## config.mk

```make
export PLATFORM = asap7
export DESIGN_NAME = fetch_stage
export DESIGN_NICKNAME = d
export VERILOG_FILES = /design/src/rtl/fetch_stage.sv
export SDC_FILE = /design/constraint.sdc
export NUM_CORES = 1
export LEC_CHECK = 0
export ABC_AREA = 1
export ABC_CLOCK_PERIOD_IN_PS = 400
export BUFFER_PORTS_ARGS = -buffer_cell BUFx2_ASAP7_75t_R
export CORE_ASPECT_RATIO = 1.25
export CORE_MARGIN = 1
export CORE_UTILIZATION = 38
export CORNER = TC
export DETAILED_ROUTE_END_ITERATION = 12
export PLACE_DENSITY = 0.63
export SYNTH_ARGS = -nofsm -noshare
export SYNTH_HDL_FRONTEND = slang
export SYNTH_SLANG_ARGS = --single-unit
```

## constraint.sdc

```tcl
# times in ps, capacitances in fF
create_clock -name CLK -period 400 [get_ports CLK]
set_clock_uncertainty 5 [all_clocks]
set_input_delay 80 -clock CLK [delete_from_list [all_inputs] [get_ports CLK]]
set_output_delay 80 -clock CLK [all_outputs]
set_load 5 [all_outputs]
```

## src/rtl/fetch_stage.sv

```systemverilog
// Instruction-fetch stage: owns the PC, drives a 1-cycle-latency instruction ROM,
// resolves EX-stage branches with redirect/flush and presents {instr, pc, valid} to ID.
module fetch_stage #(
    parameter int unsigned  N        = 32,
    parameter int unsigned  A        = 12,
    parameter logic [N-1:0] PC_STEP  = N'(1),
    parameter logic [N-1:0] RESET_PC = '0
) (
    input  logic         CLK,
    input  logic         RST,
    input  logic         stall_i,
    input  logic [1:0]   branchselect_ex_i,
    input  logic [1:0]   alu_flags_ex_i,
    input  logic [N-1:0] pc_ex_i,
    input  logic [N-1:0] offset_ex_i,
    output logic [A-1:0] rom_addr_o,
    input  logic [N-1:0] rom_data_i,
    output logic [N-1:0] instruction_id_o,
    output logic [N-1:0] pc_id_o,
    output logic         valid_id_o,
    output logic         pc_select_o,
    output logic         clear_pipes_o
);

    localparam logic [1:0] BR_ALWAYS = 2'b01;
    localparam logic [1:0] BR_ZERO   = 2'b10;
    localparam logic [1:0] BR_NEG    = 2'b11;

    logic [N-1:0] pc;
    logic [N-1:0] pc_f;
    logic         f_valid;
    logic         taken;
    logic [N-1:0] target;
    logic [N-1:0] pc_seq;

    always_comb begin
        taken = 1'b0;
        case (branchselect_ex_i)
            BR_ALWAYS: taken = 1'b1;
            BR_ZERO:   taken = alu_flags_ex_i[0];
            BR_NEG:    taken = alu_flags_ex_i[1];
            default:   taken = 1'b0;
        endcase
        if (RST) taken = 1'b0;
    end

    assign target        = pc_ex_i + offset_ex_i;
    assign pc_seq        = pc + PC_STEP;
    // While stalled the ROM re-reads the in-flight address so its data stays paired with pc_f.
    assign rom_addr_o    = stall_i ? pc_f[A-1:0] : pc[A-1:0];
    assign pc_select_o   = taken;
    assign clear_pipes_o = taken;

    always_ff @(posedge CLK) begin
        if (RST) begin
            pc               <= RESET_PC;
            pc_f             <= '0;
            f_valid          <= 1'b0;
            instruction_id_o <= '0;
            pc_id_o          <= '0;
            valid_id_o       <= 1'b0;
        end else if (taken) begin
            // Kill both the in-flight fetch and the IF/ID entry; the target issues next cycle.
            pc         <= target;
            f_valid    <= 1'b0;
            valid_id_o <= 1'b0;
        end else if (!stall_i) begin
            instruction_id_o <= rom_data_i;
            pc_id_o          <= pc_f;
            valid_id_o       <= f_valid;
            pc_f             <= pc;
            f_valid          <= 1'b1;
            pc               <= pc_seq;
        end
    end

endmodule

```

## asap7_excerpts/config.mk

```make
# From asap7/config.mk (excerpt)
# The design's config.mk overrides what is set with ?=.
export DONT_USE_CELLS          = *x1p*_ASAP7* *xp*_ASAP7*
export DONT_USE_CELLS          += SDF* ICG*
export PLACE_DENSITY ?= 0.60
export MIN_ROUTING_LAYER       ?= M2
export MIN_CLK_ROUTING_LAYER   ?= M4
export MAX_ROUTING_LAYER       ?= M7
```

## asap7_excerpts/tech.lef

```lef
# From asap7/lef/asap7_tech_1x_201209.lef (excerpt)
LAYER M1
  TYPE ROUTING ;
  DIRECTION VERTICAL ;
  PITCH 0.036 ;
  WIDTH 0.018 ;
END M1
LAYER M2
  TYPE ROUTING ;
  DIRECTION HORIZONTAL ;
  WIDTH 0.018 ;
  PITCH 0.045 0.036 ;
END M2
LAYER M3
  TYPE ROUTING ;
  DIRECTION VERTICAL ;
  PITCH 0.036 ;
  WIDTH 0.018 ;
END M3
LAYER M4
  TYPE ROUTING ;
  DIRECTION HORIZONTAL ;
  PITCH 0.048 ;
  WIDTH 0.024 ;
END M4
LAYER M5
  TYPE ROUTING ;
  DIRECTION VERTICAL ;
  PITCH 0.048 ;
  WIDTH 0.024 ;
END M5
LAYER M6
  TYPE ROUTING ;
  DIRECTION HORIZONTAL ;
  PITCH 0.064 ;
  WIDTH 0.032 ;
END M6
LAYER M7
  TYPE ROUTING ;
  DIRECTION VERTICAL ;
  PITCH 0.064 ;
  WIDTH 0.032 ;
  TYPE ROUTING ;
  DIRECTION VERTICAL ;
END M7
# From asap7/lef/asap7sc7p5t_28_R_1x_220121a.lef (excerpt)
SITE asap7sc7p5t
  CLASS CORE ;
  SIZE 0.054 BY 0.270 ;
END asap7sc7p5t
```

## asap7_excerpts/setRC.tcl

```tcl
# From asap7/setRC.tcl (excerpt)
# Resistance in kohm and capacitance in fF, per um of wire. Final timing uses extracted values instead.
set_layer_rc -layer M2 -resistance 4.62311E-02 -capacitance 1.84542E-01
set_layer_rc -layer M3 -resistance 3.63251E-02 -capacitance 1.53955E-01
set_layer_rc -layer M4 -resistance 2.03083E-02 -capacitance 1.89434E-01
set_layer_rc -layer M5 -resistance 1.93005E-02 -capacitance 1.71593E-01
set_layer_rc -layer M6 -resistance 1.18619E-02 -capacitance 1.76146E-01
set_layer_rc -layer M7 -resistance 1.25311E-02 -capacitance 1.47030E-01
set_wire_rc -signal -resistance 3.23151E-02 -capacitance 1.73323E-01
set_wire_rc -clock -resistance 5.13971E-02 -capacitance 1.44549E-01
```

## asap7_excerpts/cells.lib

```liberty
/* Parts of the Liberty data used for synthesis and timing (excerpt, values as in the source). It
   holds, for a selection of cell families, the type with the most total area after synthesis of the
   first run. Some cells of the worst setup path after synthesis of the first run are included. Some
   of that path's arcs have their delay table, with only the index points near the path's slews and
   loads. Of an arc's conditions, only those that set its delay on the path are kept. Units and
   nominal conditions, the same in each file, are given once. Everything else is left out. */
/* asap7/lib/NLDM/asap7sc7p5t_AO_RVT_TT_nldm_211120.lib.gz */
library (asap7sc7p5t_AO_RVT_TT_nldm_211120) {
  delay_model : table_lookup;
  capacitive_load_unit (1,ff);
  leakage_power_unit : "1pW";
  time_unit : "1ps";
  voltage_unit : "1V";
  nom_temperature : 25;
  nom_voltage : 0.7;
  operating_conditions (PVT_0P7V_25C) {
    process : 1;
    temperature : 25;
    voltage : 0.7;
  }
  lu_table_template (delay_template_7x7_x1) {
    variable_1 : input_net_transition;
    variable_2 : total_output_net_capacitance;
  }
  cell (AOI21x1_ASAP7_75t_R) {
    area : 0.11664;
    leakage_power () {
      value : 126.959;
    }
    pin (Y) {
      direction : output;
      function : "(!A1 * !B) + (!A2 * !B)";
      timing () {
        related_pin : "A2";
        timing_sense : negative_unate;
        timing_type : combinational;
        cell_fall (delay_template_7x7_x1) {
          index_1 ("10, 20, 40, 80");
          index_2 ("0.72, 1.44, 2.88, 5.76");
          values ( \
            "9.02455, 11.1392, 15.2868, 23.5011", \
            "10.9649, 13.3614, 17.7008, 25.9404", \
            "13.8808, 16.7794, 21.8327, 30.7354", \
            "17.7701, 21.5903, 27.9274, 38.5339" \
          );
        }
      }
    }
    pin (A1) {
      direction : input;
      capacitance : 1.11252;
      rise_capacitance : 1.09883;
      fall_capacitance : 1.11252;
    }
    pin (A2) {
      direction : input;
      capacitance : 0.963289;
      rise_capacitance : 0.963289;
      fall_capacitance : 0.962465;
    }
    pin (B) {
      direction : input;
      capacitance : 1.13437;
      rise_capacitance : 1.13437;
      fall_capacitance : 1.1324;
    }
  }
}
/* asap7/lib/NLDM/asap7sc7p5t_INVBUF_RVT_TT_nldm_220122.lib.gz */
library (asap7sc7p5t_INVBUF_RVT_TT_nldm_211120) {
  lu_table_template (delay_template_7x7_x1) {
    variable_1 : input_net_transition;
    variable_2 : total_output_net_capacitance;
  }
  cell (INVx1_ASAP7_75t_R) {
    area : 0.04374;
    leakage_power () {
      value : 51.1588;
    }
    pin (Y) {
      direction : output;
      function : "!A";
      timing () {
        related_pin : "A";
        timing_sense : negative_unate;
        timing_type : combinational;
        cell_fall (delay_template_7x7_x1) {
          index_1 ("20, 40");
          index_2 ("1.44, 2.88");
          values ( \
            "13.3743, 18.4017", \
            "17.8226, 24.5832" \
          );
        }
      }
    }
    pin (A) {
      direction : input;
      capacitance : 0.619928;
      rise_capacitance : 0.619928;
      fall_capacitance : 0.619647;
    }
  }
}
/* asap7/lib/NLDM/asap7sc7p5t_OA_RVT_TT_nldm_211120.lib.gz */
library (asap7sc7p5t_OA_RVT_TT_nldm_211120) {
  cell (OA21x2_ASAP7_75t_R) {
    area : 0.10206;
    leakage_power () {
      value : 177.822;
    }
    pin (Y) {
      direction : output;
      function : "(A1 * B) + (A2 * B)";
    }
    pin (A1) {
      direction : input;
      capacitance : 0.554684;
      rise_capacitance : 0.547145;
      fall_capacitance : 0.554684;
    }
    pin (A2) {
      direction : input;
      capacitance : 0.584891;
      rise_capacitance : 0.583924;
      fall_capacitance : 0.584891;
    }
    pin (B) {
      direction : input;
      capacitance : 0.572654;
      rise_capacitance : 0.572654;
      fall_capacitance : 0.565111;
    }
  }
}
/* asap7/lib/NLDM/asap7sc7p5t_SEQ_RVT_TT_nldm_220123.lib */
library (asap7sc7p5t_SEQ_RVT_TT_nldm_220123) {
  cell (DFFHQNx1_ASAP7_75t_R) {
    area : 0.2916;
    leakage_power () {
      value : 229.737;
    }
    pin (QN) {
      direction : output;
      function : "IQN";
    }
    pin (CLK) {
      direction : input;
      capacitance : 0.474736;
      rise_capacitance : 0.474467;
      fall_capacitance : 0.474736;
    }
    pin (D) {
      direction : input;
      capacitance : 0.558822;
      rise_capacitance : 0.558822;
      fall_capacitance : 0.555706;
    }
    ff (IQN,IQNN) {
      clocked_on : "CLK";
      next_state : "!D";
    }
  }
}
/* asap7/lib/NLDM/asap7sc7p5t_SIMPLE_RVT_TT_nldm_211120.lib.gz */
library (asap7sc7p5t_SIMPLE_RVT_TT_nldm_211120) {
  lu_table_template (delay_template_7x7_x1) {
    variable_1 : input_net_transition;
    variable_2 : total_output_net_capacitance;
  }
  cell (FAx1_ASAP7_75t_R) {
    area : 0.20412;
    pin (CON) {
      direction : output;
      function : "(!A * !B) + (!A * !CI) + (!B * !CI)";
      timing () {
        related_pin : "CI";
        timing_sense : negative_unate;
        timing_type : combinational;
        when : "(!A * B)";
        cell_rise (delay_template_7x7_x1) {
          index_1 ("5, 10, 20, 40");
          index_2 ("0.72, 1.44");
          values ( \
            "18.5292, 24.3588", \
            "20.0723, 25.8776", \
            "23.0903, 28.9828", \
            "29.4827, 35.5839" \
          );
        }
      }
    }
    pin (SN) {
      direction : output;
      function : "(A * B * !CI) + (A * !B * CI) + (!A * B * CI) + (!A * !B * !CI)";
    }
    pin (A) {
      direction : input;
      capacitance : 1.82696;
      rise_capacitance : 1.82329;
      fall_capacitance : 1.82696;
    }
    pin (B) {
      direction : input;
      capacitance : 1.99671;
      rise_capacitance : 1.99586;
      fall_capacitance : 1.99671;
    }
    pin (CI) {
      direction : input;
      capacitance : 1.49446;
      rise_capacitance : 1.4923;
      fall_capacitance : 1.49446;
    }
  }
  cell (NAND2x1_ASAP7_75t_R) {
    area : 0.08748;
    pin (Y) {
      direction : output;
      function : "(!A) + (!B)";
      timing () {
        related_pin : "A";
        timing_sense : negative_unate;
        timing_type : combinational;
        cell_rise (delay_template_7x7_x1) {
          index_1 ("5, 10, 20");
          index_2 ("1.44, 2.88, 5.76");
          values ( \
            "13.3413, 19.1228, 30.5845", \
            "15.154, 20.9162, 32.3863", \
            "18.7545, 24.5881, 36.0576" \
          );
        }
      }
    }
    pin (A) {
      direction : input;
      capacitance : 0.990183;
      rise_capacitance : 0.990183;
      fall_capacitance : 0.953971;
    }
    pin (B) {
      direction : input;
      capacitance : 0.990331;
      rise_capacitance : 0.988843;
      fall_capacitance : 0.990331;
    }
  }
  cell (NOR2x1_ASAP7_75t_R) {
    area : 0.08748;
    pin (Y) {
      direction : output;
      function : "(!A * !B)";
      timing () {
        related_pin : "A";
        timing_sense : negative_unate;
        timing_type : combinational;
        cell_rise (delay_template_7x7_x1) {
          index_1 ("10, 20");
          index_2 ("0.72, 1.44, 2.88");
          values ( \
            "11.0345, 13.9278, 19.6124", \
            "13.4771, 16.6966, 22.4117" \
          );
        }
      }
    }
    pin (A) {
      direction : input;
      capacitance : 1.00136;
      rise_capacitance : 0.963743;
      fall_capacitance : 1.00136;
    }
    pin (B) {
      direction : input;
      capacitance : 1.01718;
      rise_capacitance : 1.01718;
      fall_capacitance : 1.01471;
    }
  }
}
```

== Use of the excerpt's cells after synthesis of the first run ==
{| class="wikitable"
|+ Instances and area
! cell type !! count !! area of all instances (um2)
|-
| DFFHQNx1 || 130 || 37.908
|-
| OA21x2 || 183 || 18.677
|-
| AOI21x1 || 83 || 9.681
|-
| INVx1 || 190 || 8.311
|-
| NAND2x1 || 83 || 7.261
|-
| NOR2x1 || 82 || 7.173
|-
| FAx1 || 1 || 0.204
|-
| other types (34) || 395 || 44.600
|-
| total || 1147 || 133.815
|}

== Worst setup path after synthesis of the first run, arc by arc ==
OpenSTA, ideal clock, no wires.

* Path type: input to register
* Arrival at the input port: 80.0 ps

{| class="wikitable"
|+ Arc by arc
! cell type !! pins !! transitions !! input slew (ps) !! load capacitance (fF) !! arc delay (ps) !! arrival at the output (ps)
|-
| NAND2x1 || A -> Y || fall -> rise || 0.0 || 1.58 || 12.1 || 92.1
|-
| INVx1 || A -> Y || rise -> fall || 20.4 || 2.05 || 15.6 || 107.7
|-
| FAx1 || CI -> CON || fall -> rise || 18.1 || 0.62 || 21.7 || 129.4
|-
| INVx1 || A -> Y || rise -> fall || 34.0 || 1.52 || 16.9 || 146.3
|-
| NAND2x1 || A -> Y || fall -> rise || 18.4 || 1.52 || 18.5 || 164.8
|-
| AOI21x1 || A2 -> Y || rise -> fall || 21.7 || 4.16 || 21.7 || 186.5
|-
| AO21x1 || A1 -> Y || fall -> fall || 31.8 || 3.48 || 38.1 || 224.6
|-
| NAND2x1 || B -> Y || fall -> rise || 27.8 || 0.99 || 16.5 || 241.2
|-
| NAND2x1 || B -> Y || rise -> fall || 17.6 || 3.01 || 17.3 || 258.5
|-
| AND2x2 || B -> Y || fall -> fall || 23.2 || 2.10 || 26.8 || 285.3
|-
| NOR2x1 || A -> Y || fall -> rise || 12.2 || 0.96 || 12.6 || 297.9
|-
| AOI21x1 || A2 -> Y || rise -> fall || 15.5 || 0.96 || 10.9 || 308.7
|-
| AOI21x1 || A2 -> Y || fall -> rise || 14.8 || 0.56 || 12.1 || 320.9
|}

* Data arrival time: 320.9 ps
* Required time: 374.4 ps
* Setup slack: 53.5 ps

==> results of run 1 <==
## registers in the layout, indices dropped and copies added, names as in the netlist
| register | flops |
|---|---|
| pc | 32 |
| instruction_id_o | 32 |
| valid_id_o | 1 |
| pc_f | 32 |
| pc_id_o | 32 |
| f_valid | 1 |
## metrics by stage
step	total power, W	hold slack, ps	util, %	setup WS (ps)	cells
floorplan	0.000776	45.4	-	53.5	1147
global placement	0.000850	46.8	43.0	21.8	1454
detailed placement	0.000852	47.1	43.0	19.0	1454
CTS	0.00131	10.3	44.7	52.7	1485
global route	0.00134	7.08	44.7	47.6	1485
finish	0.00130	14.4	44.7	52.9	1485
## area by class of cell
cell class	count	area [sq um]	area share (%)
clock inverters	3	0.248	0.159
flip-flops and latches	130	37.9	24.4
repair buffers	199	15.2	9.75
multi-input cells	769	83.0	53.3
inverters	202	9.04	5.81
well taps	154	4.49	2.89
clock buffers	28	5.79	3.72
## path summary, 6_finish.rpt
check                                          start                    to  slack (ps)  depth (start not counted)
worst max-delay path            branchselect_ex_i[1]           pc_select_o          53                          7
worst min register to register              pc_f[20]              pc_f[20]          47                          1
worst min-delay path                  rom_data_i[20]  instruction_id_o[20]          14                          2
worst max register to register                 pc[0]                pc[16]          77                         10
## worst max-delay path: stages
cell,delay [ps]
BUFx2,18
INVx2,8
NOR2x1,8
AO21x2,33
NOR2x2,39
BUFx3,38
BUFx2,32
## metal layers
layer  part of all wire, %  track usage [%]  vias to the layer above
M2                      41             17.8                     5054
M5                     3.8             2.78                        0
M3                      48             16.0                      402
M4                     7.5             2.20                       92
M1                       -                -                     4039
M7                       0                0                        -
M6                       0                0                        0
## logic make-up after synthesis
kind of cell,count (synthesis),share of synthesized area [%]
compound gates,422,33.5
xor+xnor,61,7.34
fa+ha+maj,2,0.251
buf+inv,248,9.66
flops,130,28.3
simple gates,284,20.9
## cells in the final DEF (no fill, tap or decap), types with 5 or more instances in the layout
| cell type | count |
|---|---|
| DFFHQNx1 | 130 |
| OR2x2 | 9 |
| AND3x1 | 8 |
| OR3x1 | 7 |
| OA211x2 | 6 |
| AO21x1 | 70 |
| AND4x1 | 5 |
| XNOR2x2 | 18 |
| AO32x1 | 5 |
| OA21x2 | 183 |
| NOR2x2 | 11 |
| NOR2x1 | 82 |
| NAND2x1 | 83 |
| OAI21x1 | 65 |
| AND2x2 | 41 |
| BUFx3 | 11 |
| BUFx2 | 183 |
| NOR3x1 | 7 |
| NAND2x2 | 18 |
| AOI21x1 | 83 |
| XOR2x2 | 40 |
| BUFx6f | 7 |
| INVx1 | 189 |
| INVx2 | 12 |
| BUFx10 | 19 |
| NAND3x1 | 5 |
## power by group through the flow
stage	sequential (W)	clock (W)	combinational, W
floorplan	0.000462	0	0.000314
global placement	0.000464	0	0.000386
detailed placement	0.000464	0	0.000388
CTS	0.000453	0.000465	0.000389
global route	0.000454	0.000478	0.000405
finish	0.000453	0.000459	0.000385
==> key figures, run 1 <==
Finish
  • Layout net count: 1423
  • # fillers: around 1900
  • Fraction of layout cells with a size suffix above 1: a little over two fifths
  • N_diodes: 0
  • Area Overhead vs Synth: 16.3%
  • Finished Cell Area: between 150 and 200 sq um

Routing
  • DRT iter0 DRCs: ~130
  • Routed M2 length: 1.13 mm
  • DR vias/cell: 6.46
  • Routed wl M3: about 1.3 mm
  • Vias: roughly 9600
  • Post-Route WL: around 2.8 mm
  • 1st-pass router iterations: 3
  • Routed WL per cell: 1.87 um
  • Remaining antenna violation count after routing: 0
  • DRC: 0
  • M4 wire len: ~210 um

Global routing
  • Vias in the first global route: a little over 9000
  • Largest net degree at the start of global routing: 62
  • Total gr overflow: 0
  • Total track usage: 7.95%
  • First-pass GRT wire length: roughly 4.4 mm

CTS
  • CTS root buffer: BUFx4
  • Post-CTS Resized: 0
  • CTS max path bufs: 2
  • H-tree levels: 4
  • Post-CTS Setup Inserts: 0
  • Cts hold-fix bufs: 0
  • Worst-Skew Late Latency: roughly 85 ps
  • TritonCTS Buffers: 17
  • Clock-pin transition on the worst setup and hold timing paths: 14 ps
  • Clock sinks: 130
  • CTS tree: done

Logic synthesis
  • Synth Register Bits: 130
  • Synth Instances: ~1100
  • Synth top area cells: DFFHQNx1 28%, OA21x2 14%, AOI21x1 7.2%, INVx1 6.2%, OAI21x1 5.7%
  • Netlist cell types: between 40 and 50
  • Most numerous cell in the Yosys netlist: INVx1
  • Synth Flop Type: DFFHQNx1
  • Syn nets: between 1000 and 1500
  • Synth top cells by count: 190 x INVx1, 183 x OA21x2, 130 x DFFHQNx1, 83 x AOI21x1, 83 x NAND2x1
  • Avg Cell Area, Syn: roughly 0.12 sq um
  • Register area share after synthesis: approximately 28%
  • Cell taking the most area after synthesis: DFFHQNx1
  • Syn Std Cell Area: around 130 sq um
  • Yosys warning total: 1
  • Top cell type's share of synthesized area: between 20% and 30%
  • Post-synth ARST share: 0%

Floorplan
  • Effective utilization at floorplan: 38.4%
  • Row Count: just under 80
  • IO Count: about 180
  • Core Region: 348 sq um
  • Die Span X: between 15 and 20 um
  • Die Y: between 20 and 25 um
  • Die ar.: about 430 sq um

Place
  • Area after DPL: 150 sq um
  • Final HPWL DP: 2.27 mm
  • Gpl congestion: roughly 0.54
  • # port buffers: between 150 and 200

STA
  • Min Clock Period, post-route: around 350 ps
  • Tightest Pin Transition: just over 100 ps
  • Slew headroom: about 68%
  • Setup violators final: 0
  • Unrepaired setup endpoints after global routing: no
  • Max Freq: 2.88 GHz
  • Setup TNS: 0 ps
  • Final period util: between 80% and 90%
  • Final hold viol count: 0
  • Max Slew Vio Count: 0

Power and ir drop
  • Switching power: 0.000397 W
  • Lkg Pwr: about 130 nW
  • Logic pwr share: between 20 and 30%
  • Part of the power in the clock network: 35.4%
  • Maximum vdd drop: between 2000 and 3000 uV
  • Pwr Density: roughly 8300 mW/mm^2
  • Internal Power: 0.000900 W
  • Seq pwr share: about a third
  • Sw Ratio: slightly above 30%

Critical path
  • Critical Path Start Type: input pin
  • CP Capture Type: primary output
  • Crit-path max FO: 12
  • Worst Path Arrival: 262 ps
  • Setup CP Type: in -> out
  • CP required: roughly 320 ps

Status
  • Status: finished, final reports clean

Run
  • Max cap viols: 0

Min path
  • Hold Crit Class: in -> reg
No activity file was read; power rests on OpenSTA's default activity.
==> run 2, diff against run 1 <==
Settings changed: BUFFER_PORTS_ARGS -buffer_cell BUFx2_ASAP7_75t_R to unset, DONT_BUFFER_PORTS set to 1, PLACE_DENSITY 0.63 to 0.59.
==> run 2 against run 1 <==
Effect of this change: routed wire length increased by 0.93%; via count down 4.9%; critical endpoint is now pc[31]; critical path depth is 2 higher; clock power fell by 6.5%.
==> key figures, run 2 (synthesis gave the netlist of run 1 again) <==
Power and ir drop
  • Lkg Pwr: 118 nW (-10%)
  • Power, Total: 0.00122 W (-5.5%)
  • Maximum vdd drop: 3310 uV (+19%)
  • Pwr Density: 8500 mW/mm^2 (+2.1%)

Global routing
  • Total gr overflow: 0 (unchanged)
  • First-pass GRT wire length: 4.39 mm (-0.97%)
  • Largest net degree at the start of global routing: 96 (+55%)
  • Vias in the first global route: 8649 (-5.3%)
  • Total track usage: 8.04% (+0.086 points)

CTS
  • Cts hold-fix bufs: 36 (+36)
  • CTS tree: done
  • Clock sinks: 130 (unchanged)
  • H-tree levels: 4 (unchanged)
  • Post-CTS Setup Inserts: 0 (unchanged)
  • CTS max path bufs: 2 (unchanged)
  • CTS root buffer: BUFx4
  • Clock-pin transition on the worst setup and hold timing paths: 14 ps (about the same)
  • Post-CTS Resized: 0 (unchanged)
  • TritonCTS Buffers: 17 (unchanged)
  • Worst-Skew Late Latency: 85 ps (about the same)

Finish
  • Post-Layout Cell Count: 1334 (-10%)
  • Layout net count: 1271 (-11%)
  • Storage cell area: 37.9 sq um (unchanged)
  • Area occupied by multi-input gates: 83.0 sq um (unchanged)
  • # fillers: 1784 (-6.4%)
  • N_diodes: 0 (unchanged)
  • Commonest non-fill, non-tap cell in the layout: INVx1
  • Fraction of layout cells with a size suffix above 1: 36.4% (-7.2 points)
  • Commonest non-fill, non-tap cells in the layout: 189 x INVx1, 183 x OA21x2, 130 x DFFHQNx1
  • Area Overhead vs Synth: 7.65%

STA
  • Unrepaired setup endpoints after global routing: no
  • Setup WS post-layout: 77.1 ps (+24.1 ps)
  • Setup TNS: 0 ps (unchanged)
  • Setup violators final: 0 (unchanged)
  • Final hold viol count: 0 (unchanged)
  • Max Freq: 3.10 GHz (+7.5%)
  • Final period util: 80.7% (-6.0 points)
  • Min Clock Period, post-route: 323 ps (-24.1 ps)
  • Max Slew Vio Count: 0 (unchanged)
  • Tightest Pin Transition: 243 ps (+140 ps)
  • Slew headroom: 24.0% (-44 points)

Place
  • Gpl congestion: 0.531 (-1.2%)
  • Worst Setup Slack post-DPL: 29.3 ps (+10.3 ps)
  • Placed cell count: 1266 (-13%)
  • Final HPWL DP: 2.22 mm (-2.3%)
  • # port buffers: 0 (-100%)

Floorplan
  • IO Count: 182 (unchanged)
  • Effective utilization at floorplan: 38.4% (unchanged)
  • Row Count: 77 (unchanged)
  • Core Region: 348 sq um (unchanged)
  • Die Y: 23.0 um (unchanged)
  • Die ar.: 432 sq um (unchanged)
  • Die Span X: 18.8 um (unchanged)

Critical path
  • Worst Path Arrival: 386 ps (+124 ps)
  • Critical Path Start Type: flop
  • CP Capture Type: flop
  • Crit-path max FO: 6 (-6)
  • CP required: 463 ps (+148 ps)
  • Setup CP Type: reg -> reg

Min path
  • Hold Crit Class: in -> reg

Routing
  • Routed wl M3: 1.37 mm (+2.5%)
  • 1st-pass router iterations: 3 (unchanged)
  • Routed WL per cell: 2.10 um (+12%)
  • DRT iter0 DRCs: 127 (-0.78%)
  • DR vias/cell: 6.84 (+5.9%)
  • Post-Route WL: 2.81 mm (+0.93%)
  • Remaining antenna violation count after routing: 0 (unchanged)
  • Vias: 9118 (-4.9%)
  • Routed M2 length: 1.07 mm (-5.5%)
  • DRC: 0 (unchanged)
  • M4 wire len: 258 um (+24%)

Status
  • Status: finished, final reports clean

Run
  • Max cap viols: 0 (unchanged)
[run 2: cell count changes in the layout (fill, tap and decap cells not counted)]
cell / before / now
BUFx2: 183 / 38
BUFx3: 11 / 4
BUFx10: 19 / 21
BUFx24: 3 / 1
INVx3: 3 / 4
[run 2: path summary, 6_finish.rpt]
kind / startpoint / endpoint / slack [ps] / cells past startpoint
max: pc[0] / pc[31] / 77 / 9
min: RST / pc[9] / 7 / 2
max reg2reg: pc[0] / pc[31] / 77 / 9
min reg2reg: pc_f[3] / pc_f[3] / 48 / 1
[run 2: worst max-delay path, cell delays in order (launching register included)]
cell      delay (ps)
DFFHQNx1          73
NOR2x2            24
NAND2x2           15
NOR2x2            19
AND4x2            52
NAND2x2           24
NOR3x1            25
AND3x1            32
OAI21x1           15
NAND2x2           17
[run 2: routing by layer]
layer,vias up,part of all wire [%],GRT usage [%]
M7,-,0,0
M6,0,0,0
M5,0,4.0,2.62
M4,91,9.2,3.18
M3,396,49,16.5
M2,4897,38,16.9
M1,3734,-,-
[run 2: power breakdown]
| group | internal (W) | total, W | switching, W |
|---|---|---|---|
| combinational | 0.000143 | 0.000343 | 0.000201 |
| clock | 0.000274 | 0.000429 | 0.000155 |
| sequential | 0.000432 | 0.000453 | 0.0000211 |
| total | 0.000848 | 0.00122 | 0.000376 |
[run 2: through the flow]
stage | area, sq um | util, % | hold WS (ps)
final | 144 | 41.4 | 6.83
after global routing | 144 | 41.4 | 0.951
after CTS | 144 | 41.4 | 1.99
after detailed placement | 136 | 39.0 | 47.6
after global placement | 136 | 39.0 | 46.7
after floorplan | 134 | - | 45.4
[run 2: cell type report]
class	instances	area share, %
Multi-Input combinational cell	769	57.6
Timing Repair Buffer	47	2.77
Clock inverter	4	0.223
Inverter	202	6.28
Sequential cell	130	26.3
Clock buffer	28	3.69
Tap cell	154	3.12
==> run 3, diff against run 2 <==
Settings changed: ABC_CLOCK_PERIOD_IN_PS 400 to 325.
Clock period 400 ps to 325 ps, I/O delays scaled along.
==> run 3 against run 2 <==
Effect of this change: first-iteration DRC count grew 11%; global-route usage about the same; critical path depth stayed put; sequential share of layout area fell by 0.71 points; non-clock buffer count increased by 63; maximum frequency increased by 5.5%; sequential power rose by 22%; register-to-register slack got worse by 58 ps; setup slack got worse by 58 ps; design area up 2.8%; via count up 3.4%; critical path type unchanged; critical endpoint is now pc[27]; highest routed layer unchanged.
==> key figures, run 3 (synthesis gave the netlist of run 1 again) <==
Status
  • Status: finished, final reports clean

Floorplan
  • Die Y: 23.0 um (unchanged)
  • Row Count: 77 (unchanged)
  • Die ar.: 432 sq um (unchanged)
  • Core Region: 348 sq um (unchanged)
  • Die Span X: 18.8 um (unchanged)
  • Effective utilization at floorplan: 38.4% (unchanged)
  • IO Count: 182 (unchanged)

CTS
  • Clock sinks: 130 (unchanged)
  • CTS max path bufs: 2 (unchanged)
  • CTS tree: done
  • CTS root buffer: BUFx4
  • Post-CTS Setup Inserts: 0 (unchanged)
  • Worst-Skew Late Latency: 87 ps (+2 ps)
  • H-tree levels: 4 (unchanged)
  • Cts hold-fix bufs: 69 (+92%)
  • Post-CTS Resized: 0 (unchanged)
  • Clock-pin transition on the worst setup and hold timing paths: 14 ps (about the same)
  • TritonCTS Buffers: 17 (unchanged)

Routing
  • Post-Route WL: 2.83 mm (+0.78%)
  • DR vias/cell: 6.76 (-1.1%)
  • Routed WL per cell: 2.03 um (-3.6%)
  • DRC: 0 (unchanged)
  • Remaining antenna violation count after routing: 0 (unchanged)
  • Vias: 9430 (+3.4%)
  • DRT iter0 DRCs: 141 (+11%)
  • 1st-pass router iterations: 3 (unchanged)

Global routing
  • Largest net degree at the start of global routing: 67 (-30%)
  • First-pass GRT wire length: 4.46 mm (+1.7%)
  • Total gr overflow: 0 (unchanged)
  • Vias in the first global route: 8865 (+2.5%)
  • Total track usage: 8.08% (+0.045 points)

STA
  • Tightest Pin Transition: 122 ps (-121 ps)
  • Unrepaired setup endpoints after global routing: no
  • Max Freq: 3.27 GHz (+5.5%)
  • Slew headroom: 61.8% (+38 points)
  • Max Slew Vio Count: 0 (unchanged)
  • Final period util: 94.2% (+13 points)
  • Setup violators final: 0 (unchanged)
  • Setup TNS: 0 ps (unchanged)
  • Final hold viol count: 0 (unchanged)
  • Min Clock Period, post-route: 306 ps (-16.7 ps)

Critical path
  • Slowest-stage cell, CP: DFFHQNx1
  • Crit-path max FO: 6 (unchanged)
  • CP Capture Type: flop
  • Crit path buf inv count: 0 (unchanged)
  • Critical Path Start Type: flop
  • CP required: 390 ps (-74 ps)
  • Crit-path max cell delay: 62 ps (-12 ps)
  • Worst Path Arrival: 371 ps (-15 ps)
  • Setup CP Type: reg -> reg
  • Top delay family on crit path: simple AND/OR/NAND/NOR gates
  • CP Cell Sequence: NOR2x2 -> NAND2x2 -> NOR2x2 -> AND4x2 -> NAND2x2 -> NOR2x2 -> AND4x1 -> OAI21x1 -> NAND2x2

Finish
  • Area Overhead vs Synth: 10.6%
  • N_diodes: 0 (unchanged)
  • Final Util: 42.5% (+1.2 points)
  • Commonest non-fill, non-tap cells in the layout: 188 x INVx1, 183 x OA21x2, 130 x DFFHQNx1
  • Fraction of layout cells with a size suffix above 1: 39.7% (+3.4 points)
  • Layout net count: 1334 (+5.0%)
  • Commonest non-fill, non-tap cell in the layout: INVx1

Place
  • # port buffers: 0 (unchanged)
  • Final HPWL DP: 2.25 mm (+1.4%)
  • Gpl congestion: 0.539 (+1.5%)

Power and ir drop
  • Lkg Pwr: 123 nW (+4.3%)
  • Pwr Density: 9850 mW/mm^2 (+16%)
  • Maximum vdd drop: 3500 uV (+5.5%)
  • Power, Total: 0.00146 W (+19%)

Min path
  • Hold Crit Class: in -> reg

Run
  • Max cap viols: 0 (unchanged)
run 3: changes by cell type in the layout (fill, tap and decap cells not counted), sizes merged:
cell  previous run  this run
INV            206       205
BUF             75       137
run 3: area by class of cell:
class	instances	area [sq um]
fillers	1799	200
well taps	154	4.49
multi-input cells	769	83.0
flip-flops and latches	130	37.9
clock inverters	3	0.219
clock buffers	27	4.49
repair buffers	110	8.85
inverters	202	9.05
run 3: power breakdown:
part           leakage, nW  internal [W]  switching (W)  total [W]
clock                 6.59      0.000273       0.000182   0.000456
sequential            29.4      0.000532      0.0000220   0.000554
combinational         86.8      0.000193       0.000256   0.000449
total                  123      0.000998       0.000460    0.00146
run 3: path summary, 6_finish.rpt:
check             slack [ps]  endpoint  depth (start not counted)           start
setup / recovery          19    pc[27]                          9           pc[1]
hold / removal             7     pc[0]                          4  offset_ex_i[0]
setup reg to reg          19    pc[27]                          9           pc[1]
hold reg to reg           47  pc_f[20]                          1        pc_f[20]
run 3: tightest hold or removal path, cell delays in order:
cell and delay (ps):
NAND2x2 5, INVx2 9, OR3x1 17, AOI221x1 13
run 3: metrics by stage:
stage / cells / worst slack (ps) / hold slack (ps) / area [sq um]
final: 1395 / 18.8 / 6.79 / 148
after global routing: 1395 / 8.47 / 2.06 / 148
after CTS: 1395 / 19.6 / 4.47 / 148
after detailed placement: 1296 / -0.0398 / 47.0 / 138
after global placement: 1296 / 2.12 / 46.7 / 138
after floorplan: 1147 / 2.92 / 45.4 / 134
run 3: metal layers:
layer | track usage, % | routed length [um]
M2 | 17.3 | 1070
M3 | 16.4 | 1370
M4 | 3.15 | 279
M5 | 2.67 | 116
M6 | 0 | 0
M7 | 0 | 0
